**src/rtl/frame_rx.sv**
```systemverilog
// Receives 32-bit command/value frames from an async 3-wire link (sclk, sdi, cs_n) into the clk domain.
// Latency: cs_n rising at the pin -> frame_valid/frame_err after SYNC_STAGES+2 clks.
// No backpressure: strobes are single-cycle; optional command check under FRAME_RX_CMD_CHECK_EN.
module frame_rx #(
  parameter int                WORD_W      = 16,
  parameter int                SYNC_STAGES = 2,
  parameter logic [WORD_W-1:0] EXP_CMD     = 16'h0C00
) (
  input  logic              clk,
  input  logic              reset,
  input  logic              sclk,
  input  logic              sdi,
  input  logic              cs_n,
  output logic [WORD_W-1:0] command,
  output logic [WORD_W-1:0] value,
  output logic              frame_valid,
  output logic              frame_err,
  output logic [15:0]       frame_cnt
);

  localparam int FRAME_W = 2 * WORD_W;
  localparam int CNT_W   = $clog2(FRAME_W + 2);
  localparam logic [CNT_W-1:0] FRAME_BITS = CNT_W'(FRAME_W);
  localparam logic [CNT_W-1:0] CNT_SAT    = CNT_W'(FRAME_W + 1);

  typedef enum logic [1:0] {
    WAIT_IDLE = 2'd0,
    IDLE      = 2'd1,
    SHIFT     = 2'd2
  } state_t;

  state_t state_q, state_d;

  logic [SYNC_STAGES-1:0] sclk_sync_q, sdi_sync_q, cs_sync_q;
  logic                   sclk_dly_q, sdi_dly_q, cs_dly_q;
  logic                   sclk_rise_q, cs_rise_q, cs_fall_q;
  // Marks when the synchronizers hold real pin samples rather than reset values.
  logic [SYNC_STAGES+1:0] flush_q;

  logic [FRAME_W-1:0] shift_q, shift_d;
  logic [CNT_W-1:0]   bit_cnt_q, bit_cnt_d;
  logic [WORD_W-1:0]  command_q, command_d;
  logic [WORD_W-1:0]  value_q, value_d;
  logic [15:0]        frame_cnt_q, frame_cnt_d;
  logic               valid_q, valid_d;
  logic               err_q, err_d;

  logic sclk_last, sdi_last, cs_last, sync_ready, cmd_ok;

  assign sclk_last  = sclk_sync_q[SYNC_STAGES-1];
  assign sdi_last   = sdi_sync_q[SYNC_STAGES-1];
  assign cs_last    = cs_sync_q[SYNC_STAGES-1];
  assign sync_ready = flush_q[SYNC_STAGES+1];

`ifdef FRAME_RX_CMD_CHECK_EN
  assign cmd_ok = (shift_q[FRAME_W-1:WORD_W] == EXP_CMD);
`else
  logic unused_exp_cmd;
  assign unused_exp_cmd = ^EXP_CMD;
  assign cmd_ok         = 1'b1;
`endif

  // Synchronize the link pins and register edge flags; sdi is delayed alongside sclk so data lines up with its edge.
  always_ff @(posedge clk or negedge reset) begin
    if (!reset) begin
      sclk_sync_q <= '0;
      sdi_sync_q  <= '0;
      cs_sync_q   <= '1;
      sclk_dly_q  <= 1'b0;
      sdi_dly_q   <= 1'b0;
      cs_dly_q    <= 1'b1;
      sclk_rise_q <= 1'b0;
      cs_rise_q   <= 1'b0;
      cs_fall_q   <= 1'b0;
      flush_q     <= '0;
    end else begin
      sclk_sync_q <= {sclk_sync_q[SYNC_STAGES-2:0], sclk};
      sdi_sync_q  <= {sdi_sync_q[SYNC_STAGES-2:0], sdi};
      cs_sync_q   <= {cs_sync_q[SYNC_STAGES-2:0], cs_n};
      sclk_dly_q  <= sclk_last;
      sdi_dly_q   <= sdi_last;
      cs_dly_q    <= cs_last;
      sclk_rise_q <= sclk_last & ~sclk_dly_q;
      cs_rise_q   <= cs_last & ~cs_dly_q;
      cs_fall_q   <= ~cs_last & cs_dly_q;
      flush_q     <= {flush_q[SYNC_STAGES:0], 1'b1};
    end
  end

  // Frame FSM state and datapath registers.
  always_ff @(posedge clk or negedge reset) begin
    if (!reset) begin
      state_q     <= WAIT_IDLE;
      shift_q     <= '0;
      bit_cnt_q   <= '0;
      command_q   <= '0;
      value_q     <= '0;
      frame_cnt_q <= '0;
      valid_q     <= 1'b0;
      err_q       <= 1'b0;
    end else begin
      state_q     <= state_d;
      shift_q     <= shift_d;
      bit_cnt_q   <= bit_cnt_d;
      command_q   <= command_d;
      value_q     <= value_d;
      frame_cnt_q <= frame_cnt_d;
      valid_q     <= valid_d;
      err_q       <= err_d;
    end
  end

  // Next-state: wait for a clean idle link, capture bits between cs_n edges, judge the frame on cs_n rise.
  always_comb begin
    state_d     = state_q;
    shift_d     = shift_q;
    bit_cnt_d   = bit_cnt_q;
    command_d   = command_q;
    value_d     = value_q;
    frame_cnt_d = frame_cnt_q;
    valid_d     = 1'b0;
    err_d       = 1'b0;
    case (state_q)
      WAIT_IDLE: begin
        // Require genuine samples so the reset value of the cs_n chain is not mistaken for an idle link.
        if (sync_ready && cs_last && cs_dly_q) begin
          state_d = IDLE;
        end
      end
      IDLE: begin
        if (cs_fall_q) begin
          shift_d   = '0;
          bit_cnt_d = '0;
          state_d   = SHIFT;
        end
      end
      SHIFT: begin
        // cs_n rise wins over a coincident sclk edge, which is dropped.
        if (cs_rise_q) begin
          state_d = IDLE;
          if ((bit_cnt_q == FRAME_BITS) && cmd_ok) begin
            command_d   = shift_q[FRAME_W-1:WORD_W];
            value_d     = shift_q[WORD_W-1:0];
            frame_cnt_d = frame_cnt_q + 16'd1;
            valid_d     = 1'b1;
          end else begin
            err_d = 1'b1;
          end
        end else if (sclk_rise_q) begin
          shift_d = {shift_q[FRAME_W-2:0], sdi_dly_q};
          if (bit_cnt_q != CNT_SAT) begin
            bit_cnt_d = bit_cnt_q + CNT_W'(1);
          end
        end
      end
      default: state_d = WAIT_IDLE;
    endcase
  end

  assign command     = command_q;
  assign value       = value_q;
  assign frame_cnt   = frame_cnt_q;
  assign frame_valid = valid_q;
  assign frame_err   = err_q;

endmodule

```
**config.mk**
```make
export PLATFORM = asap7
export DESIGN_NAME = frame_rx
export DESIGN_NICKNAME = d
export VERILOG_FILES = /design/src/rtl/frame_rx.sv
export SDC_FILE = /design/constraint.sdc
export NUM_CORES = 1
export LEC_CHECK = 0
export BUFFER_PORTS_ARGS = -buffer_cell BUFx2_ASAP7_75t_R
export CAP_MARGIN = 10
export CORE_UTILIZATION = 63
export CORNER = BC
export CTS_BUF_LIST = BUFx8_ASAP7_75t_R BUFx16f_ASAP7_75t_R
export DETAILED_ROUTE_END_ITERATION = 8
export HOLD_SLACK_MARGIN = 12.0
export PLACE_DENSITY_LB_ADDON = 0.1
export SLEW_MARGIN = 0
export SYNTH_ARGS = -nofsm -noshare
export SYNTH_HDL_FRONTEND = slang
export SYNTH_SLANG_ARGS = --single-unit
```
**constraint.sdc**
```tcl
# times in ps, capacitances in fF
create_clock -name clk -period 540 [get_ports clk]
set_clock_uncertainty 5 [all_clocks]
set_input_delay 27 -clock clk [delete_from_list [all_inputs] [get_ports clk]]
set_output_delay 27 -clock clk [all_outputs]
set_load 2 [all_outputs]
```
Yosys cells after proc, flatten, opt, wreduce, memory -nomap -nowiden

Cells that the tools add are included.

Multiplexer cells: 19
Equality and inequality tests: 10
Reduce and logical (&&, ||, !) cells: 8
Add/subtract/negate cells: 2
Bitwise gates (word level): 6

Operator list:

| operator                | count |
|---|---|
| $mux W32                | 3 |
| $pmux W32 S2            | 1 |
| $mux W6                 | 4 |
| $add A16 B1 Y16 const B | 1 |
| $ne A2 B2 Y1 const B    | 6 |
| $pmux W6 S2             | 1 |
| $add A6 B1 Y6 const B   | 1 |
| $eq A6 B6 Y1 const B    | 1 |
| $mux W1                 | 6 |
| $mux W2                 | 3 |
| $ne A6 B6 Y1 const B    | 1 |
| $pmux W2 S3             | 1 |
| $reduce_and A3 Y1       | 2 |
| $reduce_and A5 Y1       | 1 |
| $reduce_and A4 Y1       | 1 |
| $and A1 B1 Y1           | 3 |
| $not A1 Y1              | 3 |
| $eq A2 B1 Y1 const B    | 1 |
| $eq A2 B2 Y1 const B    | 1 |
| $logic_and A1 B1 Y1     | 2 |
| $logic_not A2 Y1        | 1 |
| $reduce_bool A2 Y1      | 1 |

Output and inout bits: 50
Input port bits: 5
Word-level logic and storage cells: 63
Register bits: 106

Depth between registers and ports, before layout

Gate-level depths: netlist of the first run.

Depth after elaboration: 5
Mapped depth: 8
Gate-level depth less buffers: 6

Worst setup path after synthesis of the first run

OpenSTA, ideal clock, no wires.

Path kind: register to register
Start: register bit_cnt_q[4]
End: register command_q[0], in the netlist command[0]
Cell stages (with the launch flop): 8
Data required time: 520.3 ps
Period minus slack after synthesis: 219.4 ps
Arrival time: 199.7 ps
Path buffers: 2
Path slack: 320.6 ps
Path through: DFFASRHQNx1 -> INVx1 -> OR5x1 -> OR2x4 -> INVx1 -> BUFx6f -> BUFx2 -> OA21x2

Word-level cells in the longest chain between the ends: 2

RTL lines:

| what                        | RTL line | source |
|---|---|---|
| from (decl)                 | 41       | `logic [CNT_W-1:0] bit_cnt_q, bit_cnt_d;` |
| from (signal assigned)      | 104      | `bit_cnt_q <= bit_cnt_d;` |
| $eq A6 B6 Y1                | 141      | `if ((bit_cnt_q == FRAME_BITS) && cmd_ok) begin` |
| $reduce_and A3 Y1 (no line) | n/a      |  |
| to (signal assigned)        | 105      | `command_q <= command_d;` |
| to (decl)                   | 42       | `logic [WORD_W-1:0] command_q, command_d;` |

Every way passes these cells.
A chain may end at the register's enable or synchronous reset.

Final worst setup path of the first run

Start: register bit_cnt_q[4]
End: register value_q[1], in the netlist value[1]

Word-level cells in the longest chain between the ends: 2

RTL lines:

| what                        | RTL line | source |
|---|---|---|
| $eq A6 B6 Y1                | 141      |  |
| $reduce_and A3 Y1 (no line) | n/a      |  |
| to (signal assigned)        | 106      | `value_q <= value_d;` |
| to (decl)                   | 43       | `logic [WORD_W-1:0] value_q, value_d;` |

Every way passes these cells.

==> results.py, run 1 <==
metrics = {
    "worst_setup_path": {
        "critical_path_at_ps": 320,
        "timing.critical_path.required_ps": 562,
        "crit_path_cell_trace": "INVx1 -> OR5x1 -> OR2x4 -> INVx2 -> OA21x2",
        "crit_path_start_kind": "flip-flop",
        "critical_path.slowest_cell": "INVx2_ASAP7_75t_R",
        "critical_path.max_fanout": 66,
        "timing_worst_setup_path_type": "flip-flop to flip-flop",
        "endpoint_kind": "flip-flop",
        "max_incr_delay_on_cp_ps": 67,
    },
    "global_routing": {
        "maximum_number_of_pins_on_one_net_before_global_route_repair": 67,
        "gr-usage-all-layers": 0.0861,
        "wire_length_of_the_first_global_routing_pass_mm": 1.72,
        "grt.overflow.total": 0,
        "first_global_vias": 3802,
    },
    "status": {
        "run_status": "completed",
    },
    "timing": {
        "finalHoldViolations": 0,
        "drv_slew": 0,
        "fin_setup_tns_ps": 0,
        "period_share": 0.552,
        "timing.fmax_mhz": 3360,
        "timing.max_slew.rel_slack": 0.250,
        "setup_repair_after_global_routing_missed_its_margin": "no",
        "postLayoutSetupSlackWorst_ps": 242,
        "layout_min_cycle_time_ps": 298,
        "setup_viol": 0,
        "tightest_slew_ps": 240,
        "holdWs_ps": 8.95,
    },
    "synthesis": {
        "ys_dominant_reg_cell": "DFFASRHQNx1_ASAP7_75t_R",
        "post-synth-top-area-fraction": 0.611,
        "post_synth_main_area_contributors": "DFFASRHQNx1_ASAP7_75t_R, OAI21x1_ASAP7_75t_R, OR3x1_ASAP7_75t_R",
        "synth_area_per_cell_sq_um": 0.165,
        "post_synth_num_cell_types": 25,
        "yosys_register_bits": 106,
        "async_sr_flop_fraction": 1.00,
        "synthMostInstantiatedCell": "DFFASRHQNx1_ASAP7_75t_R",
        "ys.warnings.count": 1,
        "synth_common_cells": "DFFASRHQNx1_ASAP7_75t_R, INVx1_ASAP7_75t_R, OR3x1_ASAP7_75t_R",
        "synth_top_area_cell": "DFFASRHQNx1_ASAP7_75t_R",
        "syn_inst": 398,
        "mappedNetlistArea_sq_um": 65.7,
        "seq_area_frac_synth": 0.611,
    },
    "detailed_routing": {
        "initialDrtViolationCount": 119,
        "detail_route.wirelength_microns": 991,
        "routedWlPerCell_microns": 1.55,
        "dr_total_vias": 4032,
        "remaining_drc_errors": 0,
        "post_drt_via_cell_ratio": 6.32,
        "drt.antenna.violating_nets": 0,
        "drtPass1Iterations": 4,
    },
    "floorplan": {
        "core_area_sq_um": 101,
        "die-area_sq_um": 149,
        "initial_core_utilization": 0.648,
        "die_w_microns": 12.2,
        "die_height_microns": 12.2,
        "rows": 37,
        "io_pins": 55,
    },
    "finish": {
        "fin_cells": 638,
        "final_core_utilization": 0.766,
        "layout-area-overhead-vs-synth_pct": 18.1,
        "finish.net_count": 567,
        "fillers": 516,
        "ff_latch_area_sq_um": 40.2,
        "drive_gt1_frac": 0.238,
        "fin_area_sq_um": 77.7,
        "antenna-diode-count": 0,
        "area_of_combinational_cells_with_multiple_inputs_sq_um": 21.0,
    },
    "clocking": {
        "clkTransAtPathRegs_ps": 13,
        "postCtsSetupRepairBufs": 0,
        "cts-htree-levels": 3,
        "count_of_clock_tree_sinks": 106,
        "bufs_on_longest_clock_path": 2,
        "clk_latency_ps": 41,
        "cts_hold_buffers": 9,
        "cell_at_the_root_of_the_clock_tree": "BUFx8_ASAP7_75t_R",
        "post_cts_resize_count": 0,
        "tritoncts.num_buffers": 9,
        "tritoncts_clock_tree": "built",
    },
    "pwr": {
        "power.ir.vdd_worst_v": 0.00239,
        "power_density_nw_per_um2": 5520,
        "report.power.total_mw": 0.429,
        "p_leak_nw": 35.6,
    },
    "min_path": {
        "min-delay-path-class": "primary input to asynchronous set/reset pin",
    },
    "placement": {
        "placement.setup.worst_slack_ps": 252,
        "hpwl_microns": 684,
        "dp.cells": 616,
        "gp_congestion": 0.538,
        "port_buffers": 54,
        "placed_area_sq_um": 75.2,
    },
    "job": {
        "drv.max_cap_violation_count": 0,
    },
}
==> cell type report <==
type	instances	share of cell area
clock inverters	4	0.00244
repair buffers	65	0.0614
clock buffers	9	0.0203
inverters	70	0.0396
multi-input cells	203	0.271
well taps	74	0.0278
flip-flops and latches	106	0.517
tie cells	107	0.0603
==> final timing paths <==
kind | depth (start not counted) | end | slack (ps) | startpoint
worst max-delay path | 5 | value[1] | 242 | bit_cnt_q[4]
worst min-delay path | 1 | shift_q[9] | 9 | reset
worst max register to register | 5 | value[1] | 242 | bit_cnt_q[4]
worst min register to register | 1 | flush_q[2] | 26 | flush_q[1]
max in group asynchronous | 2 | command[3] | 409 | reset
min in group clk | 4 | cs_sync_q[0] | 15 | cs_n
==> layout by cell type (no fill, tap or decap), types with 2 or more instances in the layout <==
cell type / instances
OR4x1_ASAP7_75t_R: 6
OR5x1_ASAP7_75t_R: 7
XNOR2x2_ASAP7_75t_R: 11
XNOR2x1_ASAP7_75t_R: 3
NOR2x1_ASAP7_75t_R: 3
OA21x2_ASAP7_75t_R: 35
AND2x2_ASAP7_75t_R: 8
NAND2x1_ASAP7_75t_R: 36
BUFx8_ASAP7_75t_R: 9
OAI21x1_ASAP7_75t_R: 39
AO32x1_ASAP7_75t_R: 2
DFFASRHQNx1_ASAP7_75t_R: 106
TIEHIx1_ASAP7_75t_R: 107
OR3x1_ASAP7_75t_R: 43
BUFx3_ASAP7_75t_R: 2
OR2x2_ASAP7_75t_R: 2
INVx1_ASAP7_75t_R: 72
BUFx2_ASAP7_75t_R: 63
INVx2_ASAP7_75t_R: 2
AO21x1_ASAP7_75t_R: 2
==> registers in the layout, indices dropped and copies added, names as in the netlist, 2 cells and up <==
signal,count
shift_q,32
sdi_sync_q,2
cs_sync_q,2
flush_q,4
value,16
state_q,2
sclk_sync_q,2
frame_cnt,16
command,16
bit_cnt_q,6
==> cells by family (layout without fill, tap and decap cells) <==
kind of cell    Yosys count  count (layout)  share of synthesized area
flops                   106             106                      0.611
simple gates            109             109                      0.151
other cells               1             107                   0.000665
buf+inv                  88             148                     0.0681
xor+xnor                 15              15                     0.0373
compound gates           79              79                      0.132
==> layer usage <==
layer  global-route usage  wire length (microns)  vias up
M7                      0                      0        -
M6                      0                      0        0
M5                 0.0279                     31        0
M4                 0.0206                     90       43
M3                  0.178                    520      245
M2                  0.198                    348     2261
M1                      -                      -     1483
==> power breakdown <==
part	internal [mW]	switching (mW)	total, mW
Combinational	0.0168	0.0515	0.0683
Sequential	0.186	0.00874	0.195
Clock	0.0775	0.0884	0.166
==> worst max-delay path: cells and delay by family, from the launching register on <==
family / cells / cell delay (ps)
DFF: 1 / 53
buffers and inverters: 2 / 78
and+or+nand+nor: 2 / 75
AOI/OAI and AO/OA: 1 / 36
No activity file was read; power rests on OpenSTA's default activity.
==> run 2, diff against run 1 <==
--- a/config.mk
+++ b/config.mk
@@ -7,7 +7,7 @@
 export LEC_CHECK = 0
 export BUFFER_PORTS_ARGS = -buffer_cell BUFx2_ASAP7_75t_R
 export CAP_MARGIN = 10
-export CORE_UTILIZATION = 63
+export CORE_UTILIZATION = 53
 export CORNER = BC
 export CTS_BUF_LIST = BUFx8_ASAP7_75t_R BUFx16f_ASAP7_75t_R
 export DETAILED_ROUTE_END_ITERATION = 8
==> constraint.sdc (replaced) <==
# times in ps, capacitances in fF
create_clock -name clk -period 250 [get_ports clk]
set_clock_uncertainty 5 [all_clocks]
set_input_delay 12.5 -clock clk [delete_from_list [all_inputs] [get_ports clk]]
set_output_delay 12.5 -clock clk [all_outputs]
set_load 2 [all_outputs]
==> run 2 against run 1 <==
  * Hold slack improved by 7.3 ps
  * Register-to-register slack got worse by 240 ps
  * Final cell count up 3.8%
  * Sequential power grew 120%
  * Via count grew 0.12%
  * Largest power group unchanged
==> results.py, run 2 (same netlist as run 1, synthesis figures left out) <==
metrics = {
    "clocking": {
        "cell_at_the_root_of_the_clock_tree": "BUFx8_ASAP7_75t_R",
        "bufs_on_longest_clock_path": 2,
        "tritoncts_clock_tree": "built",
        "tritoncts.num_buffers": 9,
        "postCtsSetupRepairBufs": 0,
        "cts-htree-levels": 3,
        "clk_latency_ps": 42,
        "count_of_clock_tree_sinks": 106,
        "clkTransAtPathRegs_ps": 15,
    },
    "finish": {
        "finish.net_count": 582,
        "layout-area-overhead-vs-synth_pct": 20.8,
        "final_core_utilization": 0.665,
        "antenna-diode-count": 0,
        "registers.top_by_ff_count": "shift_q",
        "drive_gt1_frac": 0.263,
        "final_common_cell": "TIEHIx1_ASAP7_75t_R",
        "fillers": 656,
        "ff_latch_area_sq_um": 40.2,
        "most-common-layout-cells": "TIEHIx1_ASAP7_75t_R, DFFASRHQNx1_ASAP7_75t_R, BUFx2_ASAP7_75t_R",
        "largest_register_ffs": 32,
        "area_of_combinational_cells_with_multiple_inputs_sq_um": 21.0,
    },
    "detailed_routing": {
        "drtPass1Iterations": 4,
        "detailroute.wirelength.m3_microns": 518,
        "routedWlPerCell_microns": 1.52,
        "dr_total_vias": 4037,
        "initialDrtViolationCount": 131,
        "remaining_drc_errors": 0,
        "detail_route.wirelength_mm": 1.00,
        "post_drt_via_cell_ratio": 6.10,
        "wl_m2_microns": 381,
        "drt.antenna.violating_nets": 0,
        "route.m4.wl_microns": 68,
    },
    "global_routing": {
        "maximum_number_of_pins_on_one_net_before_global_route_repair": 49,
        "first_global_vias": 3860,
        "gr-usage-all-layers": 0.0741,
        "use_m2": 0.166,
        "grt.overflow.total": 0,
        "grt-busiest-layer": "M2",
        "grt_util_m3": 0.152,
        "wire_length_of_the_first_global_routing_pass_mm": 1.73,
        "use_m4": 0.0199,
    },
    "timing": {
        "drv_slew": 0,
        "setup_repair_after_global_routing_missed_its_margin": "no",
        "finalHoldViolations": 0,
        "timing.fmax_mhz": 4070,
        "setup_viol": 0,
        "tightest_slew_ps": 107,
        "period_share": 0.984,
        "fin_setup_tns_ps": 0,
        "layout_min_cycle_time_ps": 246,
        "timing.max_slew.rel_slack": 0.666,
    },
    "pwr": {
        "p_leak_nw": 37.1,
        "power_density_nw_per_um2": 12100,
        "power.ir.vdd_worst_v": 0.00594,
    },
    "floorplan": {
        "die-area_sq_um": 173,
        "initial_core_utilization": 0.550,
        "rows": 40,
        "die_height_microns": 13.1,
        "die_w_microns": 13.1,
        "io_pins": 55,
        "core_area_sq_um": 120,
    },
    "worst_setup_path": {
        "rrSetupSlack_ps": 4,
        "timing.critical_path.required_ps": 273,
        "crit-reg2reg-capture": "command[14]",
        "critical_path.max_fanout": 42,
        "timing_worst_setup_path_type": "flip-flop to flip-flop",
        "crit_path_start_kind": "flip-flop",
        "crit-reg2reg-launch": "bit_cnt_q[2]",
        "endpoint_kind": "flip-flop",
        "number_of_cells_traversed_by_the_worst_register_to_register_path": 6,
        "critical_path_at_ps": 268,
    },
    "status": {
        "run_status": "completed",
    },
    "placement": {
        "hpwl_microns": 680,
        "port_buffers": 54,
        "gp_congestion": 0.540,
    },
    "job": {
        "drv.max_cap_violation_count": 0,
    },
    "min_path": {
        "min-delay-path-class": "primary input to asynchronous set/reset pin",
    },
}
[run 2: layout make-up]
class / count / share of cell area
Sequential cell: 106 / 0.506
Multi-Input combinational cell: 203 / 0.265
Timing Repair Buffer: 80 / 0.0769
Tie cell: 107 / 0.0589
Inverter: 70 / 0.0387
Tap cell: 80 / 0.0294
Clock buffer: 9 / 0.0198
Clock inverter: 7 / 0.00569
[run 2: critical path, cell delays in order, from the launching register on]
cell	delay, ps
DFFASRHQNx1_ASAP7_75t_R	53
NAND2x1_ASAP7_75t_R	9
OR5x1_ASAP7_75t_R	47
OR2x4_ASAP7_75t_R	30
INVx2_ASAP7_75t_R	8
BUFx6f_ASAP7_75t_R	19
OA21x2_ASAP7_75t_R	29
[run 2: routing by layer]
metal  up-vias  part of all wire
M1        1520                 -
M2        2280              0.38
M3         194              0.52
M4          43             0.068
M5           0             0.036
M6           0                 0
M7           -                 0
[run 2: stage by stage]
step                instances  worst slack (ps)  hold WS, ps  area (sq um)  power (mW)
floorplan                 504              30.6        -18.3          70.4       0.554
global placement          627              26.6         8.58          76.0       0.577
detailed placement        627              24.3         8.67          76.0       0.579
CTS                       662              21.4         18.8          79.4       0.969
global route              662              17.5         18.9          79.4       0.993
finish                    662              4.12         16.3          79.4       0.962
[run 2: worst max path at each step]
stage	startpoint	to	slack [ps]
after floorplan	bit_cnt_q[4]	command[0]	31
after global placement	bit_cnt_q[2]	frame_cnt[11]	27
after detailed placement	bit_cnt_q[2]	frame_cnt[11]	24
after CTS	bit_cnt_q[2]	frame_cnt[11]	21
after global routing	bit_cnt_q[2]	frame_cnt[11]	18
final	bit_cnt_q[2]	command[14]	4
[run 2: power breakdown]
| part | internal [mW] | switching (mW) | leakage, nW |
|---|---|---|---|
| logic | 0.0430 | 0.113 | 24.6 |
| clock network | 0.175 | 0.212 | 1.65 |
| registers | 0.401 | 0.0185 | 10.8 |
[run 2: repair_timing]
action	CTS	global route
hold buffers	19	0
hold endpoints to repair	29	0
gates resized for setup	0	0
==> run 3, diff against run 2 <==
--- a/config.mk
+++ b/config.mk
@@ -5,14 +5,16 @@
 export SDC_FILE = /design/constraint.sdc
 export NUM_CORES = 1
 export LEC_CHECK = 0
-export BUFFER_PORTS_ARGS = -buffer_cell BUFx2_ASAP7_75t_R
 export CAP_MARGIN = 10
-export CORE_UTILIZATION = 53
+export CORE_UTILIZATION = 57
 export CORNER = BC
 export CTS_BUF_LIST = BUFx8_ASAP7_75t_R BUFx16f_ASAP7_75t_R
 export DETAILED_ROUTE_END_ITERATION = 8
+export DONT_BUFFER_PORTS = 1
 export HOLD_SLACK_MARGIN = 12.0
+export MAX_ROUTING_LAYER = M5
 export PLACE_DENSITY_LB_ADDON = 0.1
+export SETUP_SLACK_MARGIN = 20.0
 export SLEW_MARGIN = 0
 export SYNTH_ARGS = -nofsm -noshare
 export SYNTH_HDL_FRONTEND = slang
==> run 3 against run 2 <==
  * Critical endpoint is now frame_cnt[11]
  * First-iteration DRC count decreased by 43%
  * Register-to-register slack improved by 21 ps
  * Largest power group unchanged
  * Global-route usage increased by 3.0 points
==> results.py, run 3 (same netlist as run 1, synthesis figures left out) <==
metrics = {
    "placement": {
        "gp_congestion": 0.602,
        "dp.cells": 570,
        "hpwl_microns": 657,
        "port_buffers": 0,
    },
    "worst_setup_path": {
        "crit_path_cell_trace": "NAND2x1 -> OR5x1 -> OR5x1 -> OR5x1 -> XNOR2x1",
        "cp_num_buf_inv": 0,
        "critical_path_at_ps": 247,
        "critical_path.max_fanout": 6,
        "timing.critical_path.required_ps": 272,
        "critical_path.slowest_cell": "DFFASRHQNx1_ASAP7_75t_R",
        "timing_worst_setup_path_type": "flip-flop to flip-flop",
        "endpoint_kind": "flip-flop",
        "cp_top_family": "simple AND/OR/NAND/NOR gates",
        "critical-path-top-cell-by-count": "OR5x1_ASAP7_75t_R",
        "max_incr_delay_on_cp_ps": 52,
        "crit_path_start_kind": "flip-flop",
    },
    "job": {
        "drv.max_cap_violation_count": 0,
    },
    "pwr": {
        "power.ir.vdd_worst_v": 0.00523,
        "power_density_nw_per_um2": 12900,
        "p_leak_nw": 34.0,
    },
    "floorplan": {
        "die-area_sq_um": 162,
        "io_pins": 55,
        "die_height_microns": 12.7,
        "rows": 39,
        "die_w_microns": 12.7,
        "core_area_sq_um": 113,
        "initial_core_utilization": 0.584,
    },
    "detailed_routing": {
        "initialDrtViolationCount": 75,
        "routedWlPerCell_microns": 1.65,
        "dr_total_vias": 3843,
        "remaining_drc_errors": 0,
        "post_drt_via_cell_ratio": 6.31,
        "drt.antenna.violating_nets": 0,
        "drtPass1Iterations": 4,
        "detail_route.wirelength_mm": 1.01,
    },
    "clocking": {
        "bufs_on_longest_clock_path": 2,
        "tritoncts_clock_tree": "built",
        "count_of_clock_tree_sinks": 106,
        "clk_latency_ps": 42,
        "tritoncts.num_buffers": 9,
        "cell_at_the_root_of_the_clock_tree": "BUFx8_ASAP7_75t_R",
        "cts-htree-levels": 3,
        "postCtsSetupRepairBufs": 0,
        "clkTransAtPathRegs_ps": 14,
    },
    "timing": {
        "finalHoldViolations": 0,
        "setup_viol": 0,
        "holdWs_ps": 14.2,
        "timing.fmax_mhz": 4450,
        "timing.max_slew.rel_slack": 0.528,
        "fin_setup_tns_ps": 0,
        "layout_min_cycle_time_ps": 225,
        "setup_repair_after_global_routing_missed_its_margin": "no",
        "period_share": 0.898,
        "drv_slew": 0,
        "tightest_slew_ps": 151,
    },
    "finish": {
        "most-common-layout-cells": "TIEHIx1_ASAP7_75t_R, DFFASRHQNx1_ASAP7_75t_R, INVx1_ASAP7_75t_R",
        "largest_register_ffs": 32,
        "drive_gt1_frac": 0.194,
        "antenna-diode-count": 0,
        "layout-area-overhead-vs-synth_pct": 15.6,
        "fin_cells": 609,
        "registers.top_by_ff_count": "shift_q",
        "finish.net_count": 532,
        "final_common_cell": "TIEHIx1_ASAP7_75t_R",
    },
    "global_routing": {
        "maximum_number_of_pins_on_one_net_before_global_route_repair": 104,
        "wire_length_of_the_first_global_routing_pass_mm": 1.69,
        "first_global_vias": 3582,
        "gr-usage-all-layers": 0.104,
        "grt.overflow.total": 0,
    },
    "min_path": {
        "min-delay-path-class": "primary input to asynchronous set/reset pin",
    },
    "status": {
        "run_status": "completed",
    },
}
-- run 3: per-stage QoR --
stage	utilization	total power, mW	area (sq um)	setup slack (ps)
4_1_cts	0.675	0.989	76.0	22.7
3_5_place_dp	0.639	0.563	71.9	25.1
2_1_floorplan	-	0.554	70.4	30.6
5_1_grt	0.675	1.02	76.0	21.2
3_3_place_gp	0.639	0.561	71.9	27.0
6_report	0.675	0.984	76.0	25.4
-- run 3: cell type report --
type | instances | area, sq um
clock buffer | 11 | 1.92
clock inverter | 4 | 0.233
fill | 600 | 36.6
inverter | 70 | 3.08
multi-input combinational | 203 | 21.1
sequential | 106 | 40.2
tap | 78 | 2.27
tie | 107 | 4.68
timing repair buffer | 30 | 2.60
-- run 3: worst paths after layout --
| path | startpoint | to | slack (ps) | depth (start not counted) |
|---|---|---|---|---|
| max in group asynchronous | reset | bit_cnt_q[0] | 167 | 5 |
| worst min register to register | sdi_sync_q[1] | sdi_dly_q | 24 | 1 |
| min in group clk | sclk | sclk_sync_q[0] | 24 | 6 |
| worst min-delay path | reset | cs_sync_q[0] | 14 | 5 |
| worst max-delay path | bit_cnt_q[2] | frame_cnt[11] | 25 | 5 |
| worst max register to register | bit_cnt_q[2] | frame_cnt[11] | 25 | 5 |
-- run 3: tightest hold or removal path: stages --
cell and delay, ps:
BUFx2_ASAP7_75t_R 10, BUFx2_ASAP7_75t_R 11, BUFx2_ASAP7_75t_R 12, BUFx8_ASAP7_75t_R 16, BUFx2_ASAP7_75t_R 17
-- run 3: repair_timing --
item,CTS,global route
hold buffers,24,0
endpoints found under the hold margin,109,0
endpoints found under the setup margin,0,3
-- run 3: routing by layer --
| metal | GRT usage | wire, microns | up-vias |
|---|---|---|---|
| M7 | - | 0 | - |
| M6 | - | 0 | 0 |
| M5 | 0.0252 | 37 | 0 |
| M4 | 0.0222 | 88 | 44 |
| M3 | 0.163 | 518 | 218 |
| M2 | 0.181 | 362 | 2164 |
| M1 | - | - | 1417 |
-- run 3: where the power goes --
| part | switching (mW) | internal, mW | total [mW] |
|---|---|---|---|
| Combinational | 0.113 | 0.0430 | 0.156 |
| Clock | 0.204 | 0.204 | 0.408 |
| Sequential | 0.0183 | 0.401 | 0.420 |
| Total | 0.335 | 0.649 | 0.984 |
